The PDK used here is ASAP7 with modified .lib files: the timing, capacitance and power values were changed, while the .lef, .gds and wire RC files are unchanged. All results below are for the modified .lib, and differ from what the original PDK gives.

$ cat src/rtl/sparse_match_sequencer.sv
// Multi-cycle sparse mask matcher: walks W&A LSB-first and emits up to
// MAX_NUM_OUTPUT matches per beat with raw position and dense W/A indices.
module sparse_match_sequencer #(
   parameter int BITMASK_LENGTH = 16,
   parameter int INDEX_BITWIDTH = 5,
   parameter int MAX_NUM_OUTPUT = 2,
   parameter int COUNT_BITWIDTH = 2
) (
   input  logic                                     clock,
   input  logic                                     resetn,
   input  logic                                     ivalid,
   output logic                                     oready,
   input  logic [BITMASK_LENGTH-1:0]                bitmaskW,
   input  logic [BITMASK_LENGTH-1:0]                bitmaskA,
   output logic                                     ovalid,
   input  logic                                     iready,
   output logic [INDEX_BITWIDTH*MAX_NUM_OUTPUT-1:0] matchPos,
   output logic [INDEX_BITWIDTH*MAX_NUM_OUTPUT-1:0] matchIdxW,
   output logic [INDEX_BITWIDTH*MAX_NUM_OUTPUT-1:0] matchIdxA,
   output logic [COUNT_BITWIDTH-1:0]                numMatch,
   output logic                                     lastBeat
);
   localparam int BL  = BITMASK_LENGTH;
   localparam int IW  = INDEX_BITWIDTH;
   localparam int MNO = MAX_NUM_OUTPUT;
   localparam int CW  = COUNT_BITWIDTH;

   typedef enum logic [1:0] {IDLE, RUN, DRAIN} state_t;
   state_t state, state_next;

   logic [BL-1:0]     w_q, a_q, rem_q, rem_next;
   logic [MNO*IW-1:0] sel_pos, sel_idx_w, sel_idx_a;
   logic [CW-1:0]     sel_num;
   logic              load;

   // Each lane peels the lowest set bit off what earlier lanes left behind.
   always_comb begin : select
      logic [BL-1:0] cur;
      logic [IW-1:0] p, cw, ca;
      cur       = rem_q;
      sel_pos   = '0;
      sel_idx_w = '0;
      sel_idx_a = '0;
      sel_num   = '0;
      for (int k = 0; k < MNO; k++) begin
         p  = '0;
         cw = '0;
         ca = '0;
         if (|cur) begin
            for (int i = BL-1; i >= 0; i--)
               if (cur[i]) p = IW'(i);
            // Dense indices count the full latched masks, not the remainder.
            for (int i = 0; i < BL; i++)
               if (i < int'(p)) begin
                  cw = cw + IW'(w_q[i]);
                  ca = ca + IW'(a_q[i]);
               end
            sel_num = sel_num + CW'(1);
         end
         sel_pos[k*IW +: IW]   = p;
         sel_idx_w[k*IW +: IW] = cw;
         sel_idx_a[k*IW +: IW] = ca;
         cur = cur & (cur - BL'(1));
      end
      rem_next = cur;
   end

   always_comb begin
      state_next = state;
      oready     = 1'b0;
      load       = 1'b0;
      case (state)
         IDLE: begin
            oready = resetn;
            if (ivalid) state_next = RUN;
         end
         RUN: begin
            load = !ovalid || iready;
            if (load && rem_next == '0) state_next = DRAIN;
         end
         DRAIN: if (iready) state_next = IDLE;
         default: state_next = IDLE;
      endcase
   end

   always_ff @(posedge clock or negedge resetn) begin
      if (!resetn) begin
         state     <= IDLE;
         w_q       <= '0;
         a_q       <= '0;
         rem_q     <= '0;
         ovalid    <= 1'b0;
         lastBeat  <= 1'b0;
         numMatch  <= '0;
         matchPos  <= '0;
         matchIdxW <= '0;
         matchIdxA <= '0;
      end else begin
         state <= state_next;
         if (state == IDLE && ivalid) begin
            w_q   <= bitmaskW;
            a_q   <= bitmaskA;
            rem_q <= bitmaskW & bitmaskA;
         end
         if (load) begin
            ovalid    <= 1'b1;
            lastBeat  <= (rem_next == '0);
            numMatch  <= sel_num;
            matchPos  <= sel_pos;
            matchIdxW <= sel_idx_w;
            matchIdxA <= sel_idx_a;
            rem_q     <= rem_next;
         end
         if (state == DRAIN && iready) begin
            ovalid    <= 1'b0;
            lastBeat  <= 1'b0;
            numMatch  <= '0;
            matchPos  <= '0;
            matchIdxW <= '0;
            matchIdxA <= '0;
         end
      end
   end
endmodule

$ cat config.mk
export PLATFORM = asap7
export DESIGN_NAME = sparse_match_sequencer
export DESIGN_NICKNAME = d
export VERILOG_FILES = /design/src/rtl/sparse_match_sequencer.sv
export SDC_FILE = /design/constraint.sdc
export NUM_CORES = 1
export LEC_CHECK = 0
export ABC_AREA = 1
export BUFFER_PORTS_ARGS = -buffer_cell BUFx2_ASAP7_75t_R
export CAP_MARGIN = 20
export CORE_UTILIZATION = 40
export CORNER = WC
export CTS_CLUSTER_SIZE = 12
export DETAILED_ROUTE_END_ITERATION = 6
export GPL_TIMING_DRIVEN = 0
export HOLD_SLACK_MARGIN = 2.0
export SYNTH_ARGS = -nofsm -noshare
export SYNTH_HDL_FRONTEND = slang
export SYNTH_SLANG_ARGS = --single-unit
export WC_NLDM_LIB_FILES = /design/modified/asap7sc7p5t_AO_RVT_SS_nldm_211120.lib /design/modified/asap7sc7p5t_INVBUF_RVT_SS_nldm_220122.lib /design/modified/asap7sc7p5t_OA_RVT_SS_nldm_211120.lib /design/modified/asap7sc7p5t_SIMPLE_RVT_SS_nldm_211120.lib /design/modified/asap7sc7p5t_SEQ_RVT_SS_nldm_220123.lib
$ cat constraint.sdc
# times in ps, capacitances in fF
create_clock -name clock -period 1519 [get_ports clock]
set_input_delay 75.95 -clock clock [delete_from_list [all_inputs] [get_ports clock]]
set_output_delay 75.95 -clock clock [all_outputs]
set_load 0.5 [all_outputs]
$ cat asap7_excerpts/config.mk
# Some lines of asap7/config.mk
# A value set with ?= is a default, which the design's own settings replace.
export DONT_USE_CELLS          = *x1p*_ASAP7* *xp*_ASAP7*
export DONT_USE_CELLS          += SDF* ICG*
export IO_PLACER_H             ?= M4
export IO_PLACER_V             ?= M5
export PLACE_DENSITY ?= 0.60
export MIN_ROUTING_LAYER       ?= M2
export MIN_CLK_ROUTING_LAYER   ?= M4
export MAX_ROUTING_LAYER       ?= M7
$ cat asap7_excerpts/tech.lef
# Some lines of asap7/lef/asap7_tech_1x_201209.lef
LAYER M1
  TYPE ROUTING ;
  DIRECTION VERTICAL ;
  PITCH 0.036 ;
  WIDTH 0.018 ;
END M1
LAYER M2
  TYPE ROUTING ;
  DIRECTION HORIZONTAL ;
  WIDTH 0.018 ;
  PITCH 0.045 0.036 ;
END M2
LAYER M3
  TYPE ROUTING ;
  DIRECTION VERTICAL ;
  PITCH 0.036 ;
  WIDTH 0.018 ;
END M3
LAYER M4
  TYPE ROUTING ;
  DIRECTION HORIZONTAL ;
  PITCH 0.048 ;
  WIDTH 0.024 ;
END M4
LAYER M5
  TYPE ROUTING ;
  DIRECTION VERTICAL ;
  PITCH 0.048 ;
  WIDTH 0.024 ;
END M5
LAYER M6
  TYPE ROUTING ;
  DIRECTION HORIZONTAL ;
  PITCH 0.064 ;
  WIDTH 0.032 ;
END M6
LAYER M7
  TYPE ROUTING ;
  DIRECTION VERTICAL ;
  PITCH 0.064 ;
  WIDTH 0.032 ;
  TYPE ROUTING ;
  DIRECTION VERTICAL ;
END M7
# Some lines of asap7/lef/asap7sc7p5t_28_R_1x_220121a.lef
SITE asap7sc7p5t
  CLASS CORE ;
  SIZE 0.054 BY 0.270 ;
END asap7sc7p5t
$ cat asap7_excerpts/setRC.tcl
# Some lines of asap7/setRC.tcl
# Resistance in kohm and capacitance in fF, per um of wire. Final timing uses extracted values instead.
set_layer_rc -layer M2 -resistance 4.62311E-02 -capacitance 1.84542E-01
set_layer_rc -layer M3 -resistance 3.63251E-02 -capacitance 1.53955E-01
set_layer_rc -layer M4 -resistance 2.03083E-02 -capacitance 1.89434E-01
set_layer_rc -layer M5 -resistance 1.93005E-02 -capacitance 1.71593E-01
set_layer_rc -layer M6 -resistance 1.18619E-02 -capacitance 1.76146E-01
set_layer_rc -layer M7 -resistance 1.25311E-02 -capacitance 1.47030E-01
set_wire_rc -signal -resistance 3.23151E-02 -capacitance 1.73323E-01
set_wire_rc -clock -resistance 5.13971E-02 -capacitance 1.44549E-01
$ cat asap7_excerpts/modified/cells.lib
/* modified .lib (not the original values) */
/* An excerpt, not the whole library; the values are the modified ones that the flow read. Cells:
   for some kinds of gate, the type with the most total area after synthesis of run 1. It also
   covers part of the worst setup path after synthesis of run 1. Some of that path's arcs have their
   delay table, with only the index points near the path's slews and loads. Of an arc's conditions,
   only those that set its delay on the path are kept. Further tables are examples, with their first
   few index points only. All files have the units and conditions of the first. Other cells,
   attributes and tables are omitted. */
/* /design/modified/asap7sc7p5t_AO_RVT_SS_nldm_211120.lib (modified) */
library (asap7sc7p5t_AO_RVT_SS_nldm_211120) {
  delay_model : table_lookup;
  capacitive_load_unit (1,ff);
  leakage_power_unit : "1pW";
  time_unit : "1ps";
  voltage_unit : "1V";
  nom_voltage : 0.63;
  lu_table_template (delay_template_7x7_x1) {
    variable_1 : input_net_transition;
    variable_2 : total_output_net_capacitance;
  }
  cell (AO32x1_ASAP7_75t_R) {
    area : 0.11664;
    pin (Y) {
      direction : output;
      function : "(A1 * A2 * A3) + (B1 * B2)";
      timing () {
        related_pin : "A2";
        timing_sense : positive_unate;
        timing_type : combinational;
        when : "(A1 * A3 * B1 * !B2)";
        cell_rise (delay_template_7x7_x1) {
          index_1 ("10, 20, 40");
          index_2 ("0.72, 1.44");
          values ( \
            "33.3491, 39.1361", \
            "35.8422, 41.6226", \
            "40.6681, 46.4715" \
          );
        }
      }
    }
    pin (A1) {
      direction : input;
      capacitance : 0.42962;
    }
    pin (A2) {
      direction : input;
      capacitance : 0.352226;
    }
    pin (A3) {
      direction : input;
      capacitance : 0.396662;
    }
    pin (B1) {
      direction : input;
      capacitance : 0.382161;
    }
    pin (B2) {
      direction : input;
      capacitance : 0.343246;
    }
  }
  cell (AOI21x1_ASAP7_75t_R) {
    area : 0.11664;
    leakage_power () {
      value : 1591.72;
    }
    pin (Y) {
      direction : output;
      function : "(!A1 * !B) + (!A2 * !B)";
    }
    pin (A1) {
      direction : input;
      capacitance : 0.947094;
    }
    pin (A2) {
      direction : input;
      capacitance : 0.814524;
    }
    pin (B) {
      direction : input;
      capacitance : 0.981042;
    }
  }
}
/* /design/modified/asap7sc7p5t_INVBUF_RVT_SS_nldm_220122.lib (modified) */
library (asap7sc7p5t_INVBUF_RVT_SS_nldm_211120) {
  lu_table_template (delay_template_7x7_x1) {
    variable_1 : input_net_transition;
    variable_2 : total_output_net_capacitance;
  }
  cell (BUFx2_ASAP7_75t_R) {
    area : 0.0729;
    leakage_power () {
      value : 2828.85;
    }
    pin (Y) {
      direction : output;
      function : "A";
      timing () {
        related_pin : "A";
        timing_sense : positive_unate;
        timing_type : combinational;
        cell_rise (delay_template_7x7_x1) {
          index_1 ("10, 20");
          index_2 ("1.44, 2.88");
          values ( \
            "26.3042, 31.6256", \
            "29.897, 35.1704" \
          );
        }
      }
    }
    pin (A) {
      direction : input;
      capacitance : 0.369745;
    }
  }
  cell (INVx1_ASAP7_75t_R) {
    area : 0.04374;
    leakage_power () {
      value : 756.659;
    }
    pin (Y) {
      direction : output;
      function : "!A";
      timing () {
        related_pin : "A";
        timing_sense : negative_unate;
        timing_type : combinational;
        cell_rise (delay_template_7x7_x1) {
          index_1 ("20, 40");
          index_2 ("0.72, 1.44");
          values ( \
            "17.1873, 22.6325", \
            "22.7895, 30.3136" \
          );
        }
      }
    }
    pin (A) {
      direction : input;
      capacitance : 0.474588;
    }
  }
}
/* /design/modified/asap7sc7p5t_OA_RVT_SS_nldm_211120.lib (modified) */
library (asap7sc7p5t_OA_RVT_SS_nldm_211120) {
  lu_table_template (delay_template_7x7_x1) {
    variable_1 : input_net_transition;
    variable_2 : total_output_net_capacitance;
  }
  power_lut_template (power_template_7x7_x1) {
    variable_1 : input_transition_time;
    variable_2 : total_output_net_capacitance;
  }
  cell (OA21x2_ASAP7_75t_R) {
    area : 0.10206;
    pin (Y) {
      direction : output;
      function : "(A1 * B) + (A2 * B)";
      timing () {
        related_pin : "A1";
        timing_sense : positive_unate;
        timing_type : combinational;
        cell_rise (delay_template_7x7_x1) {
          index_1 ("10, 20");
          index_2 ("1.44, 2.88, 5.76, 11.52");
          values ( \
            "24.7482, 29.2801, 37.1818, 51.9638", \
            "27.4409, 31.9513, 39.859, 54.6442" \
          );
        }
      }
    }
    pin (A1) {
      direction : input;
      capacitance : 0.410404;
    }
    pin (A2) {
      direction : input;
      capacitance : 0.434339;
    }
    pin (B) {
      direction : input;
      capacitance : 0.425286;
    }
  }
  cell (OAI21x1_ASAP7_75t_R) {
    area : 0.11664;
    leakage_power () {
      value : 2119.22;
    }
    pin (Y) {
      direction : output;
      function : "(!A1 * !A2) + (!B)";
      internal_power () {
        related_pin : "B";
        when : "(!A1 * A2)";
        rise_power (power_template_7x7_x1) {
          index_1 ("5, 10, 20");
          index_2 ("0.72, 1.44");
          values ( \
            "0.364438, 0.368998", \
            "0.35796, 0.36251", \
            "0.349224, 0.355354" \
          );
        }
      }
    }
    pin (A1) {
      direction : input;
      capacitance : 0.822592;
    }
    pin (A2) {
      direction : input;
      capacitance : 0.699494;
    }
    pin (B) {
      direction : input;
      capacitance : 0.934048;
    }
  }
}
/* /design/modified/asap7sc7p5t_SIMPLE_RVT_SS_nldm_211120.lib (modified) */
library (asap7sc7p5t_SIMPLE_RVT_SS_nldm_211120) {
  lu_table_template (delay_template_7x7_x1) {
    variable_1 : input_net_transition;
    variable_2 : total_output_net_capacitance;
  }
  power_lut_template (power_template_7x7_x1) {
    variable_1 : input_transition_time;
    variable_2 : total_output_net_capacitance;
  }
  cell (AND2x2_ASAP7_75t_R) {
    area : 0.08748;
    leakage_power () {
      value : 2506.89;
    }
    pin (Y) {
      direction : output;
      function : "(A * B)";
    }
    pin (A) {
      direction : input;
      capacitance : 0.371422;
    }
    pin (B) {
      direction : input;
      capacitance : 0.407022;
    }
  }
  cell (AND3x1_ASAP7_75t_R) {
    area : 0.08748;
    pin (Y) {
      direction : output;
      function : "(A * B * C)";
      timing () {
        related_pin : "A";
        timing_sense : positive_unate;
        timing_type : combinational;
        cell_rise (delay_template_7x7_x1) {
          index_1 ("10, 20, 40, 80");
          index_2 ("0.72, 1.44");
          values ( \
            "31.5695, 37.071", \
            "34.2017, 39.7193", \
            "39.7104, 45.2106", \
            "48.1789, 53.8296" \
          );
        }
      }
    }
    pin (A) {
      direction : input;
      capacitance : 0.455394;
    }
    pin (B) {
      direction : input;
      capacitance : 0.42424;
    }
    pin (C) {
      direction : input;
      capacitance : 0.423585;
    }
  }
  cell (FAx1_ASAP7_75t_R) {
    area : 0.20412;
    leakage_power () {
      value : 3420.14;
    }
    pin (CON) {
      direction : output;
      function : "(!A * !B) + (!A * !CI) + (!B * !CI)";
    }
    pin (SN) {
      direction : output;
      function : "(A * B * !CI) + (A * !B * CI) + (!A * B * CI) + (!A * !B * !CI)";
      timing () {
        related_pin : "CON";
        timing_sense : negative_unate;
        timing_type : combinational_rise;
        when : "(!A * !B * CI)";
        cell_rise (delay_template_7x7_x1) {
          index_1 ("40, 80");
          index_2 ("0.72, 1.44, 2.88");
          values ( \
            "21.4828, 27.3764, 38.06", \
            "27.8376, 35.8778, 48.6696" \
          );
        }
      }
    }
    pin (A) {
      direction : input;
      capacitance : 1.34514;
    }
    pin (B) {
      direction : input;
      capacitance : 1.47182;
    }
    pin (CI) {
      direction : input;
      capacitance : 1.11688;
    }
  }
  cell (NAND2x1_ASAP7_75t_R) {
    area : 0.08748;
    leakage_power () {
      value : 1376.87;
    }
    pin (Y) {
      direction : output;
      function : "(!A) + (!B)";
      timing () {
        related_pin : "B";
        timing_sense : negative_unate;
        timing_type : combinational;
        cell_fall (delay_template_7x7_x1) {
          index_1 ("40, 80, 160");
          index_2 ("0.72, 1.44, 2.88");
          values ( \
            "16.3886, 21.0742, 28.4504", \
            "20.9787, 27.4061, 37.6058", \
            "26.3868, 35.3696, 49.3776" \
          );
        }
      }
    }
    pin (A) {
      direction : input;
      capacitance : 0.693674;
    }
    pin (B) {
      direction : input;
      capacitance : 0.693333;
    }
  }
  cell (NOR2x1_ASAP7_75t_R) {
    area : 0.08748;
    leakage_power () {
      value : 1636.56;
    }
    pin (Y) {
      direction : output;
      function : "(!A * !B)";
      timing () {
        related_pin : "A";
        timing_sense : negative_unate;
        timing_type : combinational;
        cell_fall (delay_template_7x7_x1) {
          index_1 ("20, 40, 80");
          index_2 ("1.44, 2.88");
          values ( \
            "17.9503, 24.0155", \
            "24.0932, 30.5662", \
            "33.0486, 41.8169" \
          );
        }
      }
      internal_power () {
        related_pin : "B";
        rise_power (power_template_7x7_x1) {
          index_1 ("5, 10");
          index_2 ("0.72, 1.44");
          values ( \
            "0.302616, 0.307021", \
            "0.294503, 0.299786" \
          );
        }
      }
    }
    pin (A) {
      direction : input;
      capacitance : 0.752164;
    }
    pin (B) {
      direction : input;
      capacitance : 0.764523;
    }
  }
  cell (OR2x2_ASAP7_75t_R) {
    area : 0.08748;
    leakage_power () {
      value : 2587.31;
    }
    pin (Y) {
      direction : output;
      function : "(A) + (B)";
      timing () {
        related_pin : "A";
        timing_sense : positive_unate;
        timing_type : combinational;
        cell_rise (delay_template_7x7_x1) {
          index_1 ("5, 10, 20");
          index_2 ("1.44, 2.88");
          values ( \
            "29.6853, 35.7235", \
            "31.8282, 37.8607", \
            "35.8885, 41.9055" \
          );
        }
      }
    }
    pin (A) {
      direction : input;
      capacitance : 0.387888;
    }
    pin (B) {
      direction : input;
      capacitance : 0.399193;
    }
  }
  cell (TIEHIx1_ASAP7_75t_R) {
    area : 0.04374;
    leakage_power () {
      value : 0.880246;
    }
    pin (H) {
      direction : output;
      function : "1";
    }
  }
  cell (XOR2x2_ASAP7_75t_R) {
    area : 0.16038;
    leakage_power () {
      value : 5068.96;
    }
    pin (Y) {
      direction : output;
      function : "(A * !B) + (!A * B)";
      timing () {
        related_pin : "A";
        timing_sense : positive_unate;
        timing_type : combinational;
        when : "!B";
        cell_rise (delay_template_7x7_x1) {
          index_1 ("5, 10, 20");
          index_2 ("1.44, 2.88, 5.76");
          values ( \
            "28.185, 33.3946, 42.3707", \
            "29.4278, 34.6263, 43.596", \
            "31.5687, 36.767, 45.7222" \
          );
        }
      }
    }
    pin (A) {
      direction : input;
      capacitance : 0.847255;
    }
    pin (B) {
      direction : input;
      capacitance : 0.901156;
    }
  }
}
/* /design/modified/asap7sc7p5t_SEQ_RVT_SS_nldm_220123.lib (modified) */
library (asap7sc7p5t_SEQ_RVT_SS_nldm_220123) {
  lu_table_template (delay_template_7x7) {
    variable_1 : input_net_transition;
    variable_2 : total_output_net_capacitance;
  }
  power_lut_template (passive_power_template_7x1) {
    variable_1 : input_transition_time;
  }
  cell (DFFASRHQNx1_ASAP7_75t_R) {
    area : 0.37908;
    leakage_power () {
      value : 4124.52;
    }
    pin (QN) {
      direction : output;
      function : "IQN";
      timing () {
        related_pin : "CLK";
        timing_sense : non_unate;
        timing_type : rising_edge;
        cell_fall (delay_template_7x7) {
          index_1 ("5, 10");
          index_2 ("1.44, 2.88, 5.76");
          values ( \
            "74.4497, 86.232, 103.289", \
            "75.9878, 87.7725, 104.817" \
          );
        }
      }
    }
    pin (CLK) {
      direction : input;
      capacitance : 0.48172;
      internal_power () {
        when : "(!D * !RESETN * !SETN * !QN)";
        rise_power (passive_power_template_7x1) {
          index_1 ("5, 10, 20");
          values ( \
            "0.195287, 0.19384, 0.19155" \
          );
        }
      }
    }
    pin (D) {
      direction : input;
      capacitance : 0.58587;
    }
    pin (RESETN) {
      direction : input;
      capacitance : 0.781468;
    }
    pin (SETN) {
      direction : input;
      capacitance : 1.13932;
    }
    ff (IQN,IQNN) {
      clear : "!SETN";
      clocked_on : "CLK";
      next_state : "!D";
      preset : "!RESETN";
    }
  }
}
The following results are with the modified .lib, not the original.
# Word level (Yosys, flattened, before mapping)
# Cells that the tools add are included.
# word_totals
reg_bits,84
latch_bits,0
mem_bits_rw,0
mem_bits_ro,0
in_bits,36
output_inout_bits,35
memories,0
# classes
add_sub_neg,63
n_mul,0
div_mod_pow,0
magnitude_cmp,32
eq_ne,5
n_shift,0
n_mux,186
bitwise,3
reduce_logical,12
# ops
op,n
$mux W5,158
$add A5 B1 Y5,60
$lt A4 B5 Y1 const A,16
$mux W10,6
$and A16 B16 Y16,3
$lt A3 B5 Y1 const A,8
$mux W16,2
$reduce_or A16 Y1,2
$sub A16 B1 Y16 const B,2
$lt A1 B5 Y1 const A,4
$lt A2 B5 Y1 const A,4
$logic_not A16 Y1,1
$mux W2,6
$mux W1,11
$mux W4,2
$ne A2 B2 Y1 const B,3
$pmux W2 S3,1
$reduce_bool A2 Y1,2
$logic_and A1 B1 Y1,3
$reduce_and A3 Y1,1
$add A2 B1 Y2 const B,1
$eq A2 B1 Y1 const B,1
$eq A2 B2 Y1 const B,1
$logic_not A2 Y1,1
2 further kinds,2

# Longest topological paths before layout
# Gate-level depths: netlist of run 1.
# depth
ltp_word,69
mapped_depth,40
mapped_depth_nobuf,39

# Worst setup path before layout of run 1
# Ideal clock, no wire load.
# synth_timing
path_kind,register -> register
startpoint,register rem_q[8]
endpoint,register matchIdxA[6]
arrival_ps,1169.2
required_time_ps,1491.6
slack_ps,322.4
stages_incl_launch_ff,34
path_buffers,3
synth_period_minus_slack_ps,1196.6
path_cell_list,DFFASRHQNx1 -> NAND2x1 -> NOR2x1 -> NAND3x1 -> NAND2x1 -> INVx3 -> NOR3x2 -> INVx2 -> OA21x2 -> BUFx12f -> INVx4 -> OAI21x1 -> OAI21x1 -> OAI21x1 -> NOR2x1 -> XOR2x2 -> FAx1 -> INVx1 -> FAx1 -> INVx1 -> FAx1 -> XOR2x2 -> INVx1 -> FAx1 -> INVx1 -> NOR2x1 -> INVx1 -> AND3x1 -> BUFx2 -> FAx1 -> NOR2x1 -> INVx1 -> AO32x1 -> BUFx3
# synth_between
elab_chain_cells,69
elab_cells_between_ends,85
# synth_rtl
item,line_no,rtl
from (decl),31,"logic [BL-1:0] w_q, a_q, rem_q, rem_next;"
from (signal assigned),103,rem_q <= bitmaskW & bitmaskA;
from (signal assigned),112,rem_q <= rem_next;
$sub A16 B1 Y16,63,cur = cur & (cur - BL'(1));
$and A16 B16 Y16 *,63,
$mux W4,51,if (cur[i]) p = IW'(i);
$mux W5 (15 in a row),51,
$mux W5,49,if (|cur) begin
$lt A1 B5 Y1,54,if (i < int'(p)) begin
$mux W1,54,
$mux W5,49,
[... 39 more ...],n/a,
$add A5 B1 Y5,56,ca = ca + IW'(a_q[i]);
$mux W5,54,
$mux W5,49,
$add A5 B1 Y5,56,
$mux W5,54,
$mux W5 *,49,
$mux W10 *,105,if (load) begin
$mux W10 *,114,if (state == DRAIN && iready) begin
to (signal assigned),111,matchIdxA <= sel_idx_a;
to (decl),19,"output logic [INDEX_BITWIDTH*MAX_NUM_OUTPUT-1:0] matchIdxA,"
# Mark *: on every way between the ends. The rest lies on a longest branch, timed or not. The select of a mux whose other input is x is not followed.
# A chain may end at the register's enable or synchronous reset.

# Worst setup path after layout of run 1
# Ends and elaborated chain as after synthesis.

# Use of the excerpt's cells after synthesis of run 1
# synth_cells_by_type
cell,n,area_um2
DFFASRHQNx1,76,28.810
OAI21x1,121,14.113
NOR2x1,113,9.885
INVx1,223,9.754
NAND2x1,104,9.098
AOI21x1,61,7.115
BUFx2,57,4.155
FAx1,20,4.082
AND2x2,46,4.024
AND3x1,30,2.624
AO32x1,19,2.216
XOR2x2,12,1.925
OA21x2,14,1.429
OR2x2,6,0.525
TIEHIx1,1,0.044
types not in the excerpt (29),182,21.214
all cells,1085,121.014

# Cell delays on the worst setup path before layout of run 1
# Ideal clock, no wire load.
# synth_path_start
path_kind,register -> register
launch_clk_at_ps,0.0
# synth_path_arcs
cell,arc,edges,in_slew_ps,fanout,output_load_fF,arc_delay_ps
DFFASRHQNx1,CLK -> QN,rise -> fall,0.0,5,3.33,87.4
NAND2x1,A -> Y,fall -> rise,53.4,4,3.11,44.9
NOR2x1,A -> Y,rise -> fall,57.0,2,1.51,28.3
NAND3x1,B -> Y,fall -> rise,28.1,3,2.09,32.5
NAND2x1,B -> Y,rise -> fall,46.4,3,2.78,29.4
INVx3,A -> Y,fall -> rise,34.7,3,3.59,25.3
NOR3x2,A -> Y,rise -> fall,30.0,2,2.21,19.2
INVx2,A -> Y,fall -> rise,25.4,2,1.17,16.6
OA21x2,A1 -> Y,rise -> rise,17.9,2,3.00,31.7
BUFx12f,A -> Y,rise -> rise,23.7,10,7.53,28.9
INVx4,A -> Y,rise -> fall,16.4,2,1.69,11.3
OAI21x1,B -> Y,fall -> rise,9.8,4,3.19,14.2
[... 14 more ...],n/a,n/a,n/a,n/a,n/a,n/a
FAx1,CON -> SN,rise -> fall,46.1,1,0.47,17.7
INVx1,A -> Y,fall -> rise,25.9,2,1.42,24.8
NOR2x1,A -> Y,rise -> fall,31.0,3,2.76,27.1
INVx1,A -> Y,fall -> rise,32.1,2,0.86,21.9
AND3x1,A -> Y,rise -> rise,25.3,1,0.37,33.0
BUFx2,A -> Y,rise -> rise,14.7,2,1.81,29.4
FAx1,CI -> CON,rise -> fall,19.3,3,2.34,30.2
FAx1,CON -> SN,fall -> rise,49.4,2,1.42,29.2
NOR2x1,A -> Y,rise -> fall,66.6,3,2.17,34.1
INVx1,A -> Y,fall -> rise,35.0,2,1.17,25.8
AO32x1,A2 -> Y,rise -> rise,30.5,1,0.43,36.0
BUFx3,A -> Y,rise -> rise,18.0,1,0.59,24.2
# synth_capture
arrival_ps,1169.2
required_time_ps,1491.6
slack_ps,322.4

The following results are with the modified .lib, not the original.
==> results of run 1 <==
cell families after synthesis:
| family | count (synthesis) | share of synthesized area, % |
|---|---|---|
| adders and majority gates | 23 | 3.70 |
| and+or+nand+nor | 371 | 30.3 |
| DFF | 76 | 23.8 |
| AOI/OAI and AO/OA | 292 | 26.9 |
| xor gates and xnor gates | 17 | 2.27 |
| buffers and inverters | 304 | 13.0 |
| other | 2 | 0.0723 |
synthesized netlist by cell type, types with 2 or more instances:
library cell and count:
OA21x2 14, AO21x1 59, OR2x2 6, MAJx2 3
OR4x1 3, OR3x1 4, OA211x2 3, OR5x1 4
AND2x2 46, AO221x1 9, DFFASRHQNx1 76, NOR2x1 113
NOR2x2 10, AOI21x1 61, OAI21x1 121, XNOR2x2 4
NOR3x1 12, INVx1 223, NAND3x1 16, FAx1 20
NAND2x1 104, AO32x1 19, AO21x2 2, XOR2x2 12
NAND2x2 16, BUFx2 57, AND3x1 30, AND4x1 2
INVx2 19, OAI22x1 3
path summary, 6_finish.rpt:
check / slack (ps) / end / cells past startpoint / start
setup reg to reg: 160 / matchIdxA[6] / 34 / rem_q[8]
setup / recovery: 160 / matchIdxA[6] / 34 / rem_q[8]
hold reg to reg: 62 / matchIdxW[5] / 1 / matchIdxW[5]
hold / removal: 5 / matchIdxW[3] / 2 / resetn
max in group asynchronous: 1363 / w_q[3] / 4 / resetn
min in group clock: 17 / state[1] / 3 / iready
registers in the layout (all words and copies together), names as in the netlist, 2 cells and up:
| register | count |
|---|---|
| rem_q | 16 |
| a_q | 15 |
| w_q | 15 |
| matchIdxA | 8 |
| matchIdxW | 8 |
| matchPos | 8 |
| numMatch | 2 |
| state | 2 |
cell usage in the layout, fill, tap and decap left out, drive strengths merged, types with 2 or more instances in the layout:
master,count
OR3,4
CKINVDC,5
AO32,19
AOI21,61
DFFASRHQN,76
OR4,3
OR5,4
AND3,31
OAI21,121
NAND3,17
TIEHI,76
AND4,2
OA21,14
XNOR2,4
OAI22,3
AO221,9
MAJ,3
INV,246
NOR2,123
TIELO,6
NOR3,13
XOR2,13
AO21,61
OA211,3
FA,20
NAND2,120
AND2,47
BUF,136
OR2,6
through the flow:
stage	util [%]	cells	instance area (µm²)	setup slack, ps
floorplan	-	1165	125	322
global placement	44.4	1357	133	178
detailed placement	44.6	1359	134	172
CTS	45.6	1376	136	162
global route	45.6	1376	136	83.7
finish	45.6	1376	136	160
final cells by class:
class	instances	share of cell area, %
tie cells	82	2.63
well taps	128	2.73
inverters	244	8.08
clock inverters	7	1.40
repair buffers	67	3.96
multi-input cells	703	56.0
clock buffers	9	0.673
plain buffers	60	3.41
flip-flops and latches	76	21.1
metal layers:
metal	vias up	GRT usage, %	wire length [µm]
M7	-	0	0
M2	5052	21.0	1070
M3	395	18.7	1390
M1	3591	-	-
M4	58	1.94	211
M5	0	1.49	50
M6	0	0	0
what timing repair did:
| action | CTS | global route |
|---|---|---|
| hold buffers | 1 | 0 |
| hold endpoints to repair | 11 | 0 |
| setup endpoints to repair | 0 | 0 |
==> impl_metrics.csv, run 1 <==
group,metric,value,unit
timing,fin_hold_ws,4.81,ps
cts,cts_tree,"built",
place,place_hpwl,2.33,mm
timing,skew,8.20,ps
floorplan,die_height,19.4,µm
timing,drv_slew,0,
routing,routed_wl,2.73,mm
synthesis,synthArstFlopShare,100,%
critical_path,cpMaxStageDelayCell,"DFFASRHQNx1",
floorplan,die_area,376,µm²
critical_path,path_common_cell,"INVx1",
final_layout,drive_gt1_share,22.8,%
cts,cts_buffers,9,
floorplan,row_count,64,
place,place_congestion,0.582,
routing,vias,9096,
routing,antenna_left,0,
floorplan,start_util,40.4,%
floorplan,pin_count,71,
worst_hold_path,hold_path_class,"in -> async",
final_layout,multi_input_area,76.4,µm²
timing,layout_min_cycle_time,1359,ps
timing,timing.fmax,0.736,GHz
cts,cts.sinks,76,
cts,clkLatencyLatePin,98,ps
final_layout,nets,1299,
floorplan,coreArea,300,µm²
final_layout,nFillCells,1730,
final_layout,syn_to_final_growth,12.8,%
global_routing,grt_overflow,0,
synthesis,avgSynthCellArea,0.112,µm²
job,maxCapViolCount,0,
routing,drt_iter0_markers,160,
timing,tns,0,ps
routing,firstDrtPassIters,3,
synthesis,synth.ff_latch_count,76,
timing,setup_viol,0,
critical_path,crit_type,"reg -> reg",
final_layout,seqCellArea,28.8,µm²
cts,h-tree-depth,3,
timing,tightestPinTransition,160,ps
global_routing,grt_pass1_wl,4.29,mm
cts,post_cts_resized,0,
floorplan,fp.dieW,19.4,µm
synthesis,yosysTopAreaCellShare,23.8,%
critical_path,cpPeakStageDelay,106,ps
synthesis,synth_area_leaders,"DFFASRHQNx1 24%, OAI21x1 12%, NOR2x1 8.2%",
critical_path,worst_ep_required_time,1593,ps
cts,clkTransAtPathRegs,50,ps
synthesis,synth_largest_area_cell,"DFFASRHQNx1",
place,io_buffer_count,64,
critical_path,worstSetupStartpointType,"register",
routing,drc,0,
global_routing,grt_max_degree,35,
run_status,outcome,"complete, no violations",
final_layout,insertedDiodeCount,0,
cts,clock_tree.buffer_depth,2,
timing,final-hold-violation-count,0,
synthesis,seq_area_frac_synth,23.8,%
routing,wl_per_cell,1.98,µm
synthesis,synth_area,121,µm²
synthesis,synth.yosys.warnings,1,
critical_path,cpLargestDelayFamily,"adder cells",
global_routing,grt_use_total,8.92,%
synthesis,yosys_most_used_dff,"DFFASRHQNx1",
synthesis,synth.distinct_cells,44,
critical_path,worstPathArrival,1434,ps
timing,slew_headroom,50.1,%
routing,viasPerCell,6.61,
critical_path,cp_max_fo,6,
timing,finalCritPeriodShare,89.5,%
timing,rsz0062_at_grt,"no",
synthesis,synth_cells,1085,
critical_path,cp-end-kind,"register",
cts,cts_root_buf,"BUFx4",
cts,cts_setup_buffers,0,
critical_path,cp_num_buf_inv,10,
global_routing,grt_pass1_vias,8411,
Power of run 1 is left out: the tool's default activity adds up to more than one toggle a clock period on the data nets, which glitch-free logic cannot reach.
==> run 2: changes to the inputs <==
--- a/config.mk
+++ b/config.mk
@@ -14,6 +14,7 @@
 export DETAILED_ROUTE_END_ITERATION = 6
 export GPL_TIMING_DRIVEN = 0
 export HOLD_SLACK_MARGIN = 2.0
+export PLACE_DENSITY = 0.7
 export SYNTH_ARGS = -nofsm -noshare
 export SYNTH_HDL_FRONTEND = slang
 export SYNTH_SLANG_ARGS = --single-unit
The following results are with the modified .lib, not the original.
==> impl_metrics.csv, run 2 (synthesized netlist as in run 1, its figures left out) <==
group,metric,value,unit
run_status,outcome,"complete, no violations",
routing,wl_per_cell,1.86,µm
floorplan,row_count,64,
timing,finalCritPeriodShare,90.4,%
routing,vias,9076,
global_routing,grt_pass1_wl,4.14,mm
critical_path,cp_max_fo,6,
cts,post_cts_resized,0,
timing,layout_min_cycle_time,1373,ps
place,place_hpwl,2.24,mm
cts,clkTransAtPathRegs,43,ps
critical_path,path_common_cell,"INVx1",
timing,skew,7.64,ps
routing,viasPerCell,6.60,
job,maxCapViolCount,0,
routing,firstDrtPassIters,4,
timing,timing.fmax,0.728,GHz
place,place_congestion,0.581,
cts,cts_buffers,9,
critical_path,worst_ep_required_time,1588,ps
cts,cts.sinks,76,
floorplan,start_util,40.4,%
global_routing,grt_pass1_vias,8447,
final_layout,multi_input_area,76.4,µm²
final_layout,nets,1299,
floorplan,fp.dieW,19.4,µm
final_layout,final_cell_mix,"223 x INVx1, 121 x OAI21x1, 121 x BUFx2, 113 x NOR2x1, 104 x NAND2x1",
final_layout,largest_registers,"rem_q (16), a_q (15), w_q (15)",
critical_path,crit_type,"reg -> reg",
final_layout,syn_to_final_growth,12.0,%
final_layout,drive_gt1_share,22.7,%
critical_path,r2r-start,"rem_q[8]",
place,io_buffer_count,64,
final_layout,insertedDiodeCount,0,
timing,tns,0,ps
cts,clkLatencyLatePin,94,ps
cts,cts_root_buf,"BUFx4",
routing,drc,0,
cts,clock_tree.buffer_depth,2,
critical_path,cp-end-kind,"register",
final_layout,seqCellArea,28.8,µm²
final_layout,regMostFlops,"rem_q",
timing,setup_viol,0,
critical_path,cpMaxStageDelayCell,"DFFASRHQNx1",
floorplan,coreArea,300,µm²
floorplan,pin_count,71,
global_routing,grt_use_total,8.51,%
worst_hold_path,hold_path_class,"in -> async",
timing,tightestPinTransition,149,ps
timing,final-hold-violation-count,0,
routing,routed_wl,2.56,mm
final_layout,nFillCells,1591,
timing,rsz0062_at_grt,"no",
routing,drt_iter0_markers,148,
global_routing,grt_overflow,0,
routing,antenna_left,0,
global_routing,grt_max_degree,36,
critical_path,worstSetupStartpointType,"register",
floorplan,die_area,376,µm²
critical_path,cpPeakStageDelay,103,ps
floorplan,die_height,19.4,µm
cts,h-tree-depth,3,
cts,cts_tree,"built",
critical_path,rrSetupSlack,146,ps
final_layout,layout_commonest_cell,"INVx1",
critical_path,worstPathArrival,1441,ps
timing,slew_headroom,53.5,%
final_layout,largest_reg_flops,16,
critical_path,r2r-end,"matchIdxA[6]",
critical_path,r2r.worst_path.cells,34,
timing,drv_slew,0,
-- run 2: layer usage --
| metal | part of all wire (%) | wire (µm) | up-vias | GRT usage [%] |
|---|---|---|---|---|
| M1 | - | - | 3591 | - |
| M6 | 0 | 0 | 0 | 0 |
| M2 | 37 | 944 | 4979 | 19.3 |
| M4 | 9.4 | 240 | 58 | 2.13 |
| M5 | 2.6 | 66 | 0 | 1.85 |
| M3 | 51 | 1310 | 448 | 17.9 |
| M7 | 0 | 0 | - | 0 |
-- run 2: worst max path at each step --
stage | endpoint | slack, ps | start | depth (start not counted)
detailed placement | matchIdxA[6] | 163 | rem_q[8] | 34
finish | matchIdxA[6] | 146 | rem_q[8] | 34
CTS | matchIdxA[6] | 151 | rem_q[8] | 34
global route | matchIdxA[6] | 78 | rem_q[8] | 34
global placement | matchIdxA[6] | 174 | rem_q[8] | 34
floorplan | matchIdxA[6] | 322 | rem_q[8] | 33
-- run 2: what timing repair did --
item / in CTS / in global routing
setup buffers: 0 / 0
hold buffers: 1 / 0
endpoints found under the hold margin: 11 / 0
-- run 2: final cells by class --
type | count | share of cell area (%)
clock inverter | 6 | 0.710
tap | 128 | 2.75
multi-input combinational | 703 | 56.4
tie | 82 | 2.65
sequential | 76 | 21.3
inverter | 244 | 8.13
clock buffer | 9 | 0.678
buffer | 60 | 3.43
timing repair buffer | 67 | 3.99
-- run 2: critical path: cells and delay by family, from the launching register on --
| kind | cells | cell delay [ps] |
|---|---|---|
| XOR/XNOR | 1 | 61 |
| AND/OR/NAND/NOR | 9 | 321 |
| adder cells (fa/ha/maj) | 5 | 346 |
| flip-flops | 1 | 103 |
| buffers and inverters | 10 | 279 |
| AO/OA/AOI/OAI | 9 | 232 |
-- run 2: per-stage QoR --
stage | cells | hold WS, ps | instance area (µm²) | worst slack [ps] | util (%)
after floorplan | 1165 | 52.5 | 125 | 322 | -
after global placement | 1357 | 63.4 | 133 | 174 | 44.4
after detailed placement | 1359 | 64.4 | 134 | 163 | 44.6
after CTS | 1375 | 8.79 | 136 | 151 | 45.2
after global routing | 1375 | 5.95 | 136 | 78.2 | 45.2
final | 1375 | 12.6 | 136 | 146 | 45.2
Power of run 2 is left out for the same reason.
==> run 3: changes to the inputs <==
--- a/config.mk
+++ b/config.mk
@@ -15,6 +15,7 @@
 export GPL_TIMING_DRIVEN = 0
 export HOLD_SLACK_MARGIN = 2.0
 export PLACE_DENSITY = 0.7
+export RECOVER_POWER = 25
 export SYNTH_ARGS = -nofsm -noshare
 export SYNTH_HDL_FRONTEND = slang
 export SYNTH_SLANG_ARGS = --single-unit
The following results are with the modified .lib, not the original.
==> impl_metrics.csv, run 3 (synthesized netlist as in run 1, its figures left out) <==
group,metric,value,unit
critical_path,cp-end-kind,"register",
final_layout,fin_cells,1375,
routing,dr_wl_m4,262,µm
place,place_congestion,0.581,
timing,tns,0,ps
routing,top_layer,"M5",
critical_path,worst_ep_required_time,1587,ps
floorplan,start_util,40.4,%
critical_path,crit_type,"reg -> reg",
global_routing,grt_overflow,0,
place,io_buffer_count,64,
final_layout,largest_reg_flops,16,
final_layout,drive_gt1_share,22.7,%
routing,wl_m3,1.30,mm
cts,cts_buffers,9,
global_routing,grt_pass1_wl,4.14,mm
floorplan,die_area,376,µm²
cts,clkTransAtPathRegs,41,ps
routing,wl_per_cell,1.86,µm
routing,vias,9064,
critical_path,path_common_cell,"INVx1",
critical_path,cp_num_buf_inv,10,
timing,drv_slew,0,
timing,tightestPinTransition,270,ps
timing,slew_headroom,15.6,%
floorplan,coreArea,300,µm²
timing,rsz0062_at_grt,"no",
final_layout,largest_registers,"rem_q (16), a_q (15), w_q (15)",
routing,antenna_left,0,
global_routing,grt_max_degree,36,
routing,routed_wl,2.56,mm
critical_path,cpMaxStageDelayCell,"DFFASRHQNx1",
routing,wl_m2,923,µm
floorplan,fp.dieW,19.4,µm
cts,post_cts_resized,0,
job,maxCapViolCount,0,
timing,layout_min_cycle_time,1373,ps
cts,cts_tree,"built",
final_layout,final_cell_mix,"223 x INVx1, 124 x BUFx2, 121 x OAI21x1, 113 x NOR2x1, 104 x NAND2x1",
final_layout,syn_to_final_growth,11.6,%
critical_path,cpPeakStageDelay,103,ps
cts,clock_tree.buffer_depth,2,
global_routing,grt_use_total,8.51,%
timing,final-hold-violation-count,0,
place,place_hpwl,2.24,mm
final_layout,insertedDiodeCount,0,
floorplan,die_height,19.4,µm
worst_hold_path,hold_path_class,"in -> async",
routing,drc,0,
critical_path,worstPathArrival,1441,ps
routing,viasPerCell,6.59,
place,post-place-cells,1359,
timing,timing.fmax,0.728,GHz
cts,h-tree-depth,3,
critical_path,worstSetupStartpointType,"register",
routing,firstDrtPassIters,4,
final_layout,fin_util,45.1,%
timing,finalCritPeriodShare,90.4,%
timing,skew,6.94,ps
routing,drt_iter0_markers,174,
cts,cts_root_buf,"BUFx4",
run_status,outcome,"complete, no violations",
global_routing,grt_pass1_vias,8447,
timing,setup_viol,0,
final_layout,nFillCells,1596,
final_layout,nets,1299,
final_layout,layout_commonest_cell,"INVx1",
cts,cts.sinks,76,
floorplan,pin_count,71,
critical_path,cpLargestDelayFamily,"adder cells",
cts,clkLatencyLatePin,94,ps
critical_path,cp_max_fo,6,
final_layout,regMostFlops,"rem_q",
floorplan,row_count,64,
run 3: worst paths after layout:
| kind | startpoint | end | depth (start not counted) | slack, ps |
|---|---|---|---|---|
| setup reg to reg | rem_q[8] | matchIdxA[6] | 34 | 146 |
| hold / removal | resetn | numMatch[1] | 2 | 13 |
| setup / recovery | rem_q[8] | matchIdxA[6] | 34 | 146 |
| hold reg to reg | lastBeat | lastBeat | 1 | 63 |
| min in group clock | iready | state[1] | 3 | 21 |
| max in group asynchronous | resetn | w_q[1] | 4 | 1152 |
run 3: repair_timing:
item,4_1_cts,5_1_grt
hold buffers,1,0
endpoints found under the hold margin,11,0
setup buffers,0,0
run 3: cell type report:
cell class                 count  area [µm²]  area share, %
tie                           82        3.59           2.66
clock buffer                   9       0.919          0.680
sequential                    76        28.8           21.3
inverter                     244        11.0           8.16
multi-input combinational    703        76.4           56.6
clock inverter                 6       0.962          0.713
buffer                        60        4.65           3.44
tap                          128        3.73           2.76
timing repair buffer          67        4.88           3.62
run 3: layer usage:
layer	up-vias	track usage, %
M7	-	0
M6	0	0
M5	0	1.85
M4	62	2.13
M3	475	17.9
M2	4936	19.3
M1	3591	-
run 3: metrics by stage:
| step | worst slack [ps] | hold WS (ps) | instance area (µm²) |
|---|---|---|---|
| global placement | 174 | 63.4 | 133 |
| finish | 146 | 12.8 | 135 |
| detailed placement | 163 | 64.4 | 134 |
| CTS | 151 | 8.79 | 136 |
| global route | 78.2 | 7.62 | 135 |
| floorplan | 322 | 52.5 | 125 |
Power of run 3 is left out for the same reason.
